## config.mk

```make
export PLATFORM = ihp-sg13g2
export DESIGN_NAME = receptor_serie_flat
export DESIGN_NICKNAME = d
export VERILOG_FILES = /design/src/rtl/receptor_serie_if.sv /design/src/rtl/receptor_serie.sv /design/src/flat_wrapper.sv
export SDC_FILE = /design/constraint.sdc
export NUM_CORES = 1
export LEC_CHECK = 0
export BUFFER_PORTS_ARGS = -buffer_cell sg13g2_buf_2
export CORE_MARGIN = 22
export CORE_UTILIZATION = 50
export DETAILED_ROUTE_END_ITERATION = 12
export PLACE_DENSITY = 0.78
export RECOVER_POWER = 50
export SYNTH_ARGS = -nofsm -noshare
export SYNTH_HDL_FRONTEND = slang
export SYNTH_SLANG_ARGS = --single-unit
```

## constraint.sdc

```tcl
create_clock -name clock -period 2.7 [get_ports clock]
set_clock_uncertainty 0.2 [all_clocks]
set_input_delay 0.54 -clock clock [delete_from_list [all_inputs] [get_ports clock]]
set_output_delay 0.54 -clock clock [all_outputs]
set_load 0.02 [all_outputs]
```

## src/rtl/receptor_serie_if.sv

```systemverilog
// receptor_serie_if: serial-line and parallel-word port bundle of receptor_serie.
// The master side is the line front-end plus the word consumer. The slave side
// is the receiver.
// Handshake: a word moves when word_valid and word_ready are both 1 on a rising
// clock edge. word_valid stays high with Q stable until that happens.
// state_dbg mirrors the receiver FSM state. Encoding: 0 IDLE, 1 DATA, 2 PAR, 3 STOP.
`timescale 1ns/1ps
interface receptor_serie_if #(parameter int DATA_W = 8);
  logic              serial_in;
  logic              bit_valid;
  logic              dir;
  logic              word_ready;
  logic [DATA_W-1:0] Q;
  logic              word_valid;
  logic              parity_error;
  logic              frame_error;
  logic              overrun;
  logic              busy;
  logic [1:0]        state_dbg;

  modport master (
    output serial_in, bit_valid, dir, word_ready,
    input  Q, word_valid, parity_error, frame_error, overrun, busy, state_dbg
  );

  modport slave (
    input  serial_in, bit_valid, dir, word_ready,
    output Q, word_valid, parity_error, frame_error, overrun, busy, state_dbg
  );
endinterface

```

## src/rtl/receptor_serie.sv

```systemverilog
// receptor_serie: serial-to-parallel frame receiver.
// A frame is a start bit (0), DATA_W data bits, an optional even-parity bit and
// a stop bit (1). serial_in is sampled only on bit_valid cycles. The assembled
// word is presented on a valid/ready port.
// Optional feature macro: PARITY_CHECK_EN. When it is defined, the frame
// includes the parity bit and parity_error is live. When it is not defined,
// parity_error is tied to 0.
`timescale 1ns/1ps
module receptor_serie #(
  parameter int DATA_W = 8
) (
  input  logic              clock,
  input  logic              reset,
  receptor_serie_if.slave   bus
);

  localparam int CNT_W = $clog2(DATA_W);
  localparam logic [CNT_W-1:0] LAST_BIT = CNT_W'(DATA_W - 1);

  typedef enum logic [1:0] {
    IDLE = 2'd0,
    DATA = 2'd1,
    PAR  = 2'd2,
    STOP = 2'd3
  } state_t;

  state_t            state_q, state_d;
  logic [DATA_W-1:0] sh_q, sh_d;
  logic [CNT_W-1:0]  cnt_q, cnt_d;
  logic              dir_q, dir_d;
  logic              complete;
  logic              ferr;

  logic [DATA_W-1:0] q_q;
  logic              wv_q;
  logic              fe_q;
  logic              ov_q;

`ifdef PARITY_CHECK_EN
  // Parity mismatch of the frame in flight, and the flag held with Q.
  logic              perr_q, perr_d;
  logic              pe_q;
`endif

  // Next-state logic. Nothing advances on cycles where bit_valid is 0.
  always_comb begin
    state_d  = state_q;
    sh_d     = sh_q;
    cnt_d    = cnt_q;
    dir_d    = dir_q;
    complete = 1'b0;
    ferr     = 1'b0;
`ifdef PARITY_CHECK_EN
    perr_d   = perr_q;
`endif
    if (bus.bit_valid) begin
      case (state_q)
        IDLE: begin
          if (!bus.serial_in) begin
            dir_d   = bus.dir;
            cnt_d   = '0;
            state_d = DATA;
`ifdef PARITY_CHECK_EN
            perr_d  = 1'b0;
`endif
          end
        end
        DATA: begin
          // When dir is 0, data is sent MSB first and enters at bit 0.
          // When dir is 1, data is sent LSB first and enters at the top bit.
          if (dir_q) sh_d = {bus.serial_in, sh_q[DATA_W-1:1]};
          else       sh_d = {sh_q[DATA_W-2:0], bus.serial_in};
          cnt_d = cnt_q + 1'b1;
          if (cnt_q == LAST_BIT) begin
`ifdef PARITY_CHECK_EN
            state_d = PAR;
`else
            state_d = STOP;
`endif
          end
        end
        PAR: begin
`ifdef PARITY_CHECK_EN
          perr_d = bus.serial_in ^ (^sh_q);
`endif
          state_d = STOP;
        end
        STOP: begin
          state_d = IDLE;
          if (bus.serial_in) complete = 1'b1;
          else               ferr     = 1'b1;
        end
        default: state_d = IDLE;
      endcase
    end
  end

  // FSM, shift register and bit counter.
  always_ff @(posedge clock) begin
    if (reset) begin
      state_q <= IDLE;
      sh_q    <= '1;
      cnt_q   <= '0;
      dir_q   <= 1'b0;
`ifdef PARITY_CHECK_EN
      perr_q  <= 1'b0;
`endif
    end else begin
      state_q <= state_d;
      sh_q    <= sh_d;
      cnt_q   <= cnt_d;
      dir_q   <= dir_d;
`ifdef PARITY_CHECK_EN
      perr_q  <= perr_d;
`endif
    end
  end

  // Output word register. A completed word is loaded only if the slot is free
  // or is being emptied in the same cycle. Otherwise the word is dropped.
  always_ff @(posedge clock) begin
    if (reset) begin
      q_q  <= '1;
      wv_q <= 1'b0;
      fe_q <= 1'b0;
      ov_q <= 1'b0;
`ifdef PARITY_CHECK_EN
      pe_q <= 1'b0;
`endif
    end else begin
      fe_q <= ferr;
      ov_q <= 1'b0;
      if (complete) begin
        if (!wv_q || bus.word_ready) begin
          q_q  <= sh_q;
          wv_q <= 1'b1;
`ifdef PARITY_CHECK_EN
          pe_q <= perr_q;
`endif
        end else begin
          ov_q <= 1'b1;
        end
      end else if (wv_q && bus.word_ready) begin
        wv_q <= 1'b0;
      end
    end
  end

  assign bus.Q           = q_q;
  assign bus.word_valid  = wv_q;
  assign bus.frame_error = fe_q;
  assign bus.overrun     = ov_q;
  assign bus.busy        = (state_q != IDLE);
  assign bus.state_dbg   = state_q;
`ifdef PARITY_CHECK_EN
  assign bus.parity_error = pe_q;
`else
  assign bus.parity_error = 1'b0;
`endif

endmodule

```

## src/flat_wrapper.sv

```systemverilog
// flat-port wrapper written by rule: the top's interface ports become plain ports
module receptor_serie_flat 
#(
  parameter int DATA_W = 8
)
  (clock, reset, bus_serial_in, bus_bit_valid, bus_dir, bus_word_ready, bus_Q, bus_word_valid, bus_parity_error, bus_frame_error, bus_overrun, bus_busy, bus_state_dbg);
  receptor_serie_if #(.DATA_W(DATA_W)) bus_i ();
  input  logic clock;
  input  logic reset;
  input wire logic [$bits(bus_i.serial_in)-1:0] bus_serial_in;
  input wire logic [$bits(bus_i.bit_valid)-1:0] bus_bit_valid;
  input wire logic [$bits(bus_i.dir)-1:0] bus_dir;
  input wire logic [$bits(bus_i.word_ready)-1:0] bus_word_ready;
  output wire logic [$bits(bus_i.Q)-1:0] bus_Q;
  output wire logic [$bits(bus_i.word_valid)-1:0] bus_word_valid;
  output wire logic [$bits(bus_i.parity_error)-1:0] bus_parity_error;
  output wire logic [$bits(bus_i.frame_error)-1:0] bus_frame_error;
  output wire logic [$bits(bus_i.overrun)-1:0] bus_overrun;
  output wire logic [$bits(bus_i.busy)-1:0] bus_busy;
  output wire logic [$bits(bus_i.state_dbg)-1:0] bus_state_dbg;
  assign bus_i.serial_in = bus_serial_in;
  assign bus_i.bit_valid = bus_bit_valid;
  assign bus_i.dir = bus_dir;
  assign bus_i.word_ready = bus_word_ready;
  assign bus_Q = bus_i.Q;
  assign bus_word_valid = bus_i.word_valid;
  assign bus_parity_error = bus_i.parity_error;
  assign bus_frame_error = bus_i.frame_error;
  assign bus_overrun = bus_i.overrun;
  assign bus_busy = bus_i.busy;
  assign bus_state_dbg = bus_i.state_dbg;
  receptor_serie #(.DATA_W(DATA_W)) u_core (.clock(clock), .reset(reset), .bus(bus_i));
endmodule
```

# Word-level counts from Yosys, hierarchy flattened
# Index checks and enable logic that the tools add are counted.
# totals
regBits	25
inputBits	6
output_inout_bits	15
word_cells	49
# op_classes
addsub	1
n_eq_ne	7
muxes	14
bitwise	4
reduce_logical	15
# op_table
op	count
3-bit AND reduction	3
1-bit two-way mux	8
8-bit two-way mux	1
2-bit one-hot mux with 4 select lines	1
3-bit one-hot mux with 2 select lines	1
2-bit AND reduction	3
2-bit nonzero test	3
2-bit == test, second input constant	2
2-bit two-way mux	2
2-bit != test, second input constant	2
1-bit NOT	4
3-bit by 1-bit adder with 3-bit output, second input constant	1
3-bit == test, second input constant	1
3-bit two-way mux	1
3-bit OR reduction	1
2-bit by 1-bit == test with 1-bit output, second input constant	1
2-bit logical NOT	1
2-bit by 1-bit != test with 1-bit output, second input constant	1
2-bit OR reduction	1
1-bit logical AND	1
1-bit logical NOT	1
1-bit logical OR	1

# Longest topological paths before layout
# Gate-level depths: netlist (run 1).
# logic_depth
depth_word	5
ltp_mapped	5
depth_no_buf	3

# Worst setup path before layout (run 1)
# OpenSTA, ideal clock, no wires.
# synth_path
path_type	input-to-reg
start	input bus_serial_in
end	register u_core.q_q[0] (netlist: u_core.bus.Q[0])
setup_time_ns	0.122
arrival_ns	1.041
t_required_ns	2.378
slack_ns	1.337
stages	4
n_path_buf	1
path_cell_list	nand4_1 nor2b_2 buf_8 mux2_1
# synth_via
elab_chain_len	4
# synth_lines
element	line_no	text
from (decl)	flat_wrapper.sv:10	input wire logic [$bits(bus_i.serial_in)-1:0] bus_serial_in;
1-bit two-way mux	receptor_serie.sv:90	if (bus.serial_in) complete = 1'b1;
1-bit two-way mux	receptor_serie.sv:57	case (state_q)
1-bit two-way mux	receptor_serie.sv:56	if (bus.bit_valid) begin
2-bit AND reduction (no source line)	n/a	
to (signal assigned)	receptor_serie.sv:135	q_q <= sh_q;
to (decl)	receptor_serie.sv:34	logic [DATA_W-1:0] q_q;
# Every way passes these cells.
# A chain may end at the register's enable or synchronous reset.

# Final worst setup path (run 1)
# layout_path
start	register u_core.state_q[0] (netlist: u_core.bus.state_dbg[0])
end	output bus_busy
# layout_via
elab_chain_len	1
# layout_lines
element	line_no	text
from (decl)	receptor_serie.sv:27	state_t state_q, state_d;
from (signal assigned)	receptor_serie.sv:109	state_q <= state_d;
2-bit nonzero test	receptor_serie.sv:153	assign bus.busy = (state_q != IDLE);
to (decl)	flat_wrapper.sv:19	output wire logic [$bits(bus_i.busy)-1:0] bus_busy;
# Every way passes these cells.

==> impl_metrics.toml, run 1 <==
[min_path]
hold_path.class = "flip-flop to flip-flop"
min_from = "u_core.bus.word_valid"
min_to = "u_core.bus.overrun"
holdPathStages = 2

[timing]
hold_viol = 0
slew_viol_final = 0
setup_viol = 0
final.setup.tns_ns = 0
timing.final.crit_period_ns = 1.57
setup_ws_ns = 1.13
slew_headroom_pct = 90.5
worstMarginPinSlew_ns = 0.239
drv_fanout = 0
min_period_over_period_pct = 58.1
fmax_mhz = 638
rsz0062_at_grt = "no"

[finish]
insertedDiodeCount = 0
seq_area_um2 = 1220
drive_gt1_share_pct = 7.82
fillerInstances = 271
nets = 184
final_util_pct = 58.5
multiInputGateArea_um2 = 1060
syn2layout_area_growth_pct = 14.8

[global_routing]
antenna_found_initial = 0
grt_usage_pct = 4.35
overflow = 0
grt_pass1_vias = 971
grt_pass1_wl_um = 5940
grt_max_degree = 9

[worst_setup_path]
arrival_ns = 0.83
cp-end-kind = "primary output"
r2r_cells = 5
rr_startpoint = "u_core.bus.state_dbg[1]"
startpoint_type = "flip-flop"
r2r-end = "u_core.sh_q[7]"
crit_required_ns = 1.96
worstSetupPathType = "flip-flop to primary output"
cp_max_fo = 8
r2r_slack_ns = 1.35

[clocking]
cts_buffer_depth = 2
clock_sinks = 25
tritoncts = "built"
h-tree-depth = 2
post_cts_resized = 0
postCtsSetupRepairBufs = 0
cts_root_buffer = "buf_2"
cts_buffers = 5
clk_pin_slew_ns = 0.07
holdBufCountCts = 0
clk_latency_ns = 0.20

[power_and_ir_drop]
power.density_nw_per_um2 = 224
vdd.ir_drop.worst_mv = 1.52
p_leak_nw = 131

[synth]
ys.flop_type = "dfrbpq_1"
synth_top_area_share_pct = 51.1
ys_seq_elements = 25
avgSynthCellArea_um2 = 18.9
syn_inst = 127
synth_cell_types = 22
yosys-top-cells-area = "dfrbpq_1, mux2_1, or2_1, a21oi_1, nand2b_1"
synth_common_cells = "dfrbpq_1, mux2_1, or2_1"
synth_largest_area_cell = "dfrbpq_1"
yosysWarnings = 1
ys_seq_area_share_pct = 51.1
synth_area_um2 = 2400

[die]
core_um2 = 4700
die_area_um2 = 12800
die_width_um = 113
initial_utilization_pct = 50.9
pin_count = 21
num_tap_cells = 0
die_h_um = 113
rows = 18

[drt]
firstDrtPassIters = 4
drc = 0
wl_per_cell_um = 19.9
wl_metal2_um = 2090
final_antenna_net_count = 0
dr_wl_metal4_um = 56
metal3WireLength_um = 1420
via_per_inst = 4.98
via_count = 892
drt-total-wl_um = 3560
drt-initial-drc-count = 72

[outcome]
outcome = "complete, no violations"

[placement]
globalplace.congestion = 0.503
dpl.hpwl_um = 2810
portBuffers = 19
pre_cts_ws_ns = 1.04

[job]
max_cap_viol_count = 0
stage by stage:
stage          power [W]  cell area, µm²  hold slack [ns]  cells
6_report        0.000617            2750            0.112    179
3_5_place_dp    0.000510            2710           0.0958    171
3_3_place_gp    0.000509            2710           0.0957    171
4_1_cts         0.000623            2770            0.118    179
2_1_floorplan   0.000502            2570            0.108    151
5_1_grt         0.000640            2750            0.159    179
logic make-up (layout without fill, tap and decap cells):
family / Yosys count / count (layout) / share of synthesized area (%)
flops: 25 / 25 / 51.1
mux: 25 / 25 / 18.9
compound gates: 12 / 12 / 4.55
buf+inv: 9 / 37 / 4.17
other cells: 2 / 26 / 0.606
simple gates: 54 / 54 / 20.6
per-layer routing:
layer | vias to the layer above | global-route usage (%) | share of wire, %
Metal5 | - | 0 | 0
Metal4 | 0 | 0 | 1.6
Metal3 | 14 | 6.10 | 40
Metal2 | 357 | 12.1 | 59
Metal1 | 521 | - | -
worst max-delay path by stage:
| stage | slack, ns | cells past startpoint | start | end |
|---|---|---|---|---|
| after floorplan | 1.34 | 4 | bus_serial_in | u_core.bus.Q[0] |
| after global placement | 1.02 | 4 | bus_serial_in | u_core.bus.Q[7] |
| after detailed placement | 1.04 | 4 | bus_serial_in | u_core.bus.Q[3] |
| after CTS | 1.11 | 3 | u_core.bus.state_dbg[0] | bus_busy |
| after global routing | 1.05 | 3 | u_core.bus.state_dbg[0] | bus_busy |
| final | 1.13 | 3 | u_core.bus.state_dbg[0] | bus_busy |
report_power, final:
| group | total [W] | switching (W) | internal [W] |
|---|---|---|---|
| Sequential | 0.000468 | 0.00000200 | 0.000466 |
| Combinational | 0.0000334 | 0.0000194 | 0.0000140 |
| Clock | 0.000116 | 0.0000753 | 0.0000405 |
| Total | 0.000617 | 0.0000968 | 0.000520 |
cells in the final DEF (no fill, tap or decap), drive strengths merged:
master | synthesis | final
buf | 8 | 33
nor2 | 3 | 3
tielo | 1 | 1
nand2 | 4 | 4
or3 | 1 | 1
inv | 1 | 4
nor2b | 7 | 7
or2 | 27 | 27
nand4 | 1 | 1
tiehi | 1 | 25
nand3b | 1 | 1
o21ai | 6 | 6
nand3 | 2 | 2
nand2b | 6 | 6
a21oi | 6 | 6
dfrbpq | 25 | 25
mux2 | 25 | 25
nor3 | 2 | 2
critical path, stage by stage, from the launching register on:
cell	delay (ns)
dfrbpq_1	0.22
buf_1	0.15
or2_2	0.16
buf_2	0.10
final cells by class:
type / instances / share of cell area, %
tie: 26 / 6.86
clock buffer: 5 / 1.65
multi-input combinational: 91 / 38.4
timing repair buffer: 28 / 7.78
sequential: 25 / 44.5
inverter: 1 / 0.198
clock inverter: 3 / 0.594
registers in the layout (all words and copies together), names as in the netlist:
name,count
u_core.bus.state_dbg,2
u_core.bus.overrun,1
u_core.bus.word_valid,1
u_core.sh_q,8
u_core.bus.Q,8
u_core.bus.frame_error,1
u_core.dir_q,1
u_core.cnt_q,3
Note: power is estimated with default switching activity, not from simulation.
==> inputs of run 2 (changes only) <==
--- a/config.mk
+++ b/config.mk
@@ -5,11 +5,12 @@
 export SDC_FILE = /design/constraint.sdc
 export NUM_CORES = 1
 export LEC_CHECK = 0
+export ABC_AREA = 1
 export BUFFER_PORTS_ARGS = -buffer_cell sg13g2_buf_2
 export CORE_MARGIN = 22
 export CORE_UTILIZATION = 50
 export DETAILED_ROUTE_END_ITERATION = 12
-export PLACE_DENSITY = 0.78
+export PLACE_DENSITY = 0.81
 export RECOVER_POWER = 50
 export SYNTH_ARGS = -nofsm -noshare
 export SYNTH_HDL_FRONTEND = slang
==> constraint.sdc (replaced) <==
create_clock -name clock -period 1.4 [get_ports clock]
set_clock_uncertainty 0.2 [all_clocks]
set_input_delay 0.28 -clock clock [delete_from_list [all_inputs] [get_ports clock]]
set_output_delay 0.28 -clock clock [all_outputs]
set_load 0.02 [all_outputs]
==> run 2 against run 1 <==
- utilization up 2.9 points
- setup slack worse by 0.99 ns
- critical endpoint is now u_core.bus.Q[6]
- cell area shrank 5.1%
- sequential power grew 100%
- power rose by 100%
- worst hold slack got worse by 0.089 ns
- largest cell class unchanged
- global-route usage is 0.11 points higher
==> impl_metrics.toml, run 2 <==
[die]
die_area_um2 = 12200
rows = 17
pin_count = 21
die_h_um = 111
die_width_um = 111
num_tap_cells = 0
core_um2 = 4260
initial_utilization_pct = 52.2

[drt]
drc = 0
firstDrtPassIters = 4
dr_wl_metal4_um = 99
via_per_inst = 5.13
final_antenna_net_count = 0
metal3WireLength_um = 1410
wl_metal2_um = 2160
dr.max_layer_used = "Metal4"
drt-initial-drc-count = 71
via_count = 1031
wl_per_cell_um = 18.3
drt-total-wl_um = 3670

[timing]
worst_hold_slack_ns = 0.0238
setup_viol = 0
slew_viol_final = 0
rsz0062_at_grt = "no"
min_period_over_period_pct = 89.9
timing.final.crit_period_ns = 1.26
final.setup.tns_ns = 0
worstMarginPinSlew_ns = 0.199
fmax_mhz = 795
hold_viol = 0
slew_headroom_pct = 92.1
drv_fanout = 0

[power_and_ir_drop]
vdd.ir_drop.worst_mv = 4.56
p_leak_nw = 108
power.density_nw_per_um2 = 484

[placement]
placed_area_um2 = 2580
portBuffers = 19
globalplace.congestion = 0.495
dpl.hpwl_um = 3000

[worst_setup_path]
arrival_ns = 1.14
slowest_stage = "dfrbpq_1"
critPathMaxStageDelay_ns = 0.28
cp_max_fo = 7
startpoint_type = "flip-flop"
cp_common_cell = "nand3_1"
worstPathCellList = "nand2_1 -> nor3_2 -> buf_1 -> nand3_1 -> nand3_1"
cp-end-kind = "flip-flop"
crit_required_ns = 1.28
r2r_cells = 5
worstSetupPathType = "flip-flop to flip-flop"

[synth]
yosysWarnings = 1
synth_largest_area_cell = "dfrbpq_1"
ys.flop_type = "dfrbpq_1"
syn_inst = 148
ys_seq_elements = 25
yosys-top-cells-area = "dfrbpq_1, nand3_1, nand2_1, o21ai_1, a21oi_1"
avgSynthCellArea_um2 = 15.0
ys_seq_area_share_pct = 55.1
yosysMostFrequentCell = "nand2_1"
synth_area_um2 = 2220
synth_top_area_share_pct = 55.1
synth_common_cells = "nand2_1, dfrbpq_1, nand3_1, o21ai_1, inv_1"
synth_cell_types = 18

[global_routing]
grt_max_degree = 9
grt_pass1_wl_um = 6010
overflow = 0
grt_pass1_vias = 1030
antenna_found_initial = 0
grt_usage_pct = 4.45

[clocking]
cts_root_buffer = "buf_2"
clock_sinks = 25
holdBufCountCts = 0
clk_latency_ns = 0.21
h-tree-depth = 2
tritoncts = "built"
cts_buffer_depth = 2
postCtsSetupRepairBufs = 0
cts_buffers = 5
clk_pin_slew_ns = 0.08
post_cts_resized = 0

[finish]
final_area_um2 = 2610
insertedDiodeCount = 0
mostFrequentLayoutCell = "nand2_1"
final_cell_mix = "nand2_1, dfrbpq_1, tiehi, nand3_1, buf_1"
nets = 206
syn2layout_area_growth_pct = 17.6
drive_gt1_share_pct = 6.47

[min_path]
holdPathStages = 3
hold_path.class = "input pin to flip-flop"

[outcome]
outcome = "complete, no violations"

[job]
max_cap_viol_count = 0
-- run 2: cell count changes in the layout (fill, tap and decap cells not counted), sizes merged, moves of 6 or more --
| cell | previous run | this run |
|---|---|---|
| inv | 4 | 20 |
| nor2 | 3 | 9 |
| o21ai | 6 | 18 |
| a21oi | 6 | 13 |
| or2 | 27 | 0 |
| nand2 | 4 | 28 |
| mux2 | 25 | 0 |
| nand3 | 2 | 22 |
-- run 2: worst paths after layout --
check	to	start	slack [ns]
setup / recovery	u_core.bus.Q[6]	u_core.bus.state_dbg[1]	0.14
hold reg to reg	u_core.bus.Q[3]	u_core.bus.Q[3]	0.11
hold / removal	u_core.dir_q	bus_dir	0.02
setup reg to reg	u_core.bus.Q[6]	u_core.bus.state_dbg[1]	0.14
-- run 2: cells by family (layout without fill, tap and decap cells) --
kind of cell | count (synthesis) | in the layout | share of synthesized area [%]
other | 2 | 26 | 0.654
flip-flops | 25 | 25 | 55.1
XOR/XNOR | 1 | 1 | 0.654
AO/OA/AOI/OAI | 31 | 31 | 12.7
AND/OR/NAND/NOR | 65 | 65 | 24.2
buffers and inverters | 24 | 53 | 6.70
-- run 2: stage by stage --
| step | utilization (%) | setup WS (ns) | cells | power [W] |
|---|---|---|---|---|
| floorplan | - | 0.254 | 172 | 0.00103 |
| global placement | 60.6 | 0.166 | 193 | 0.00105 |
| detailed placement | 60.6 | 0.142 | 193 | 0.00106 |
| CTS | 62.0 | 0.123 | 201 | 0.00127 |
| global route | 61.3 | 0.0363 | 201 | 0.00132 |
| finish | 61.3 | 0.142 | 201 | 0.00126 |
-- run 2: area by class of cell --
| cell class | instances | area, µm² |
|---|---|---|
| clock buffer | 5 | 45.4 |
| clock inverter | 3 | 16.3 |
| fill | 253 | 1650 |
| inverter | 17 | 92.5 |
| multi-input combinational | 97 | 829 |
| sequential | 25 | 1220 |
| tie | 26 | 189 |
| timing repair buffer | 28 | 214 |
-- run 2: worst max-delay path: cells and delay by family, from the launching register on --
kind / cells / cell delay, ns
buffers and inverters: 1 / 0.16
and+or+nand+nor: 4 / 0.48
DFF: 1 / 0.28
-- run 2: power by group --
group	internal, W	switching (W)
clock	0.0000783	0.000148
sequential	0.000925	0.0000136
combinational	0.0000342	0.0000660
total	0.00104	0.000228
-- run 2: layer usage --
| metal | vias up | track usage [%] |
|---|---|---|
| Metal5 | - | 0 |
| Metal4 | 0 | 0 |
| Metal3 | 20 | 6.37 |
| Metal2 | 433 | 12.2 |
| Metal1 | 578 | - |
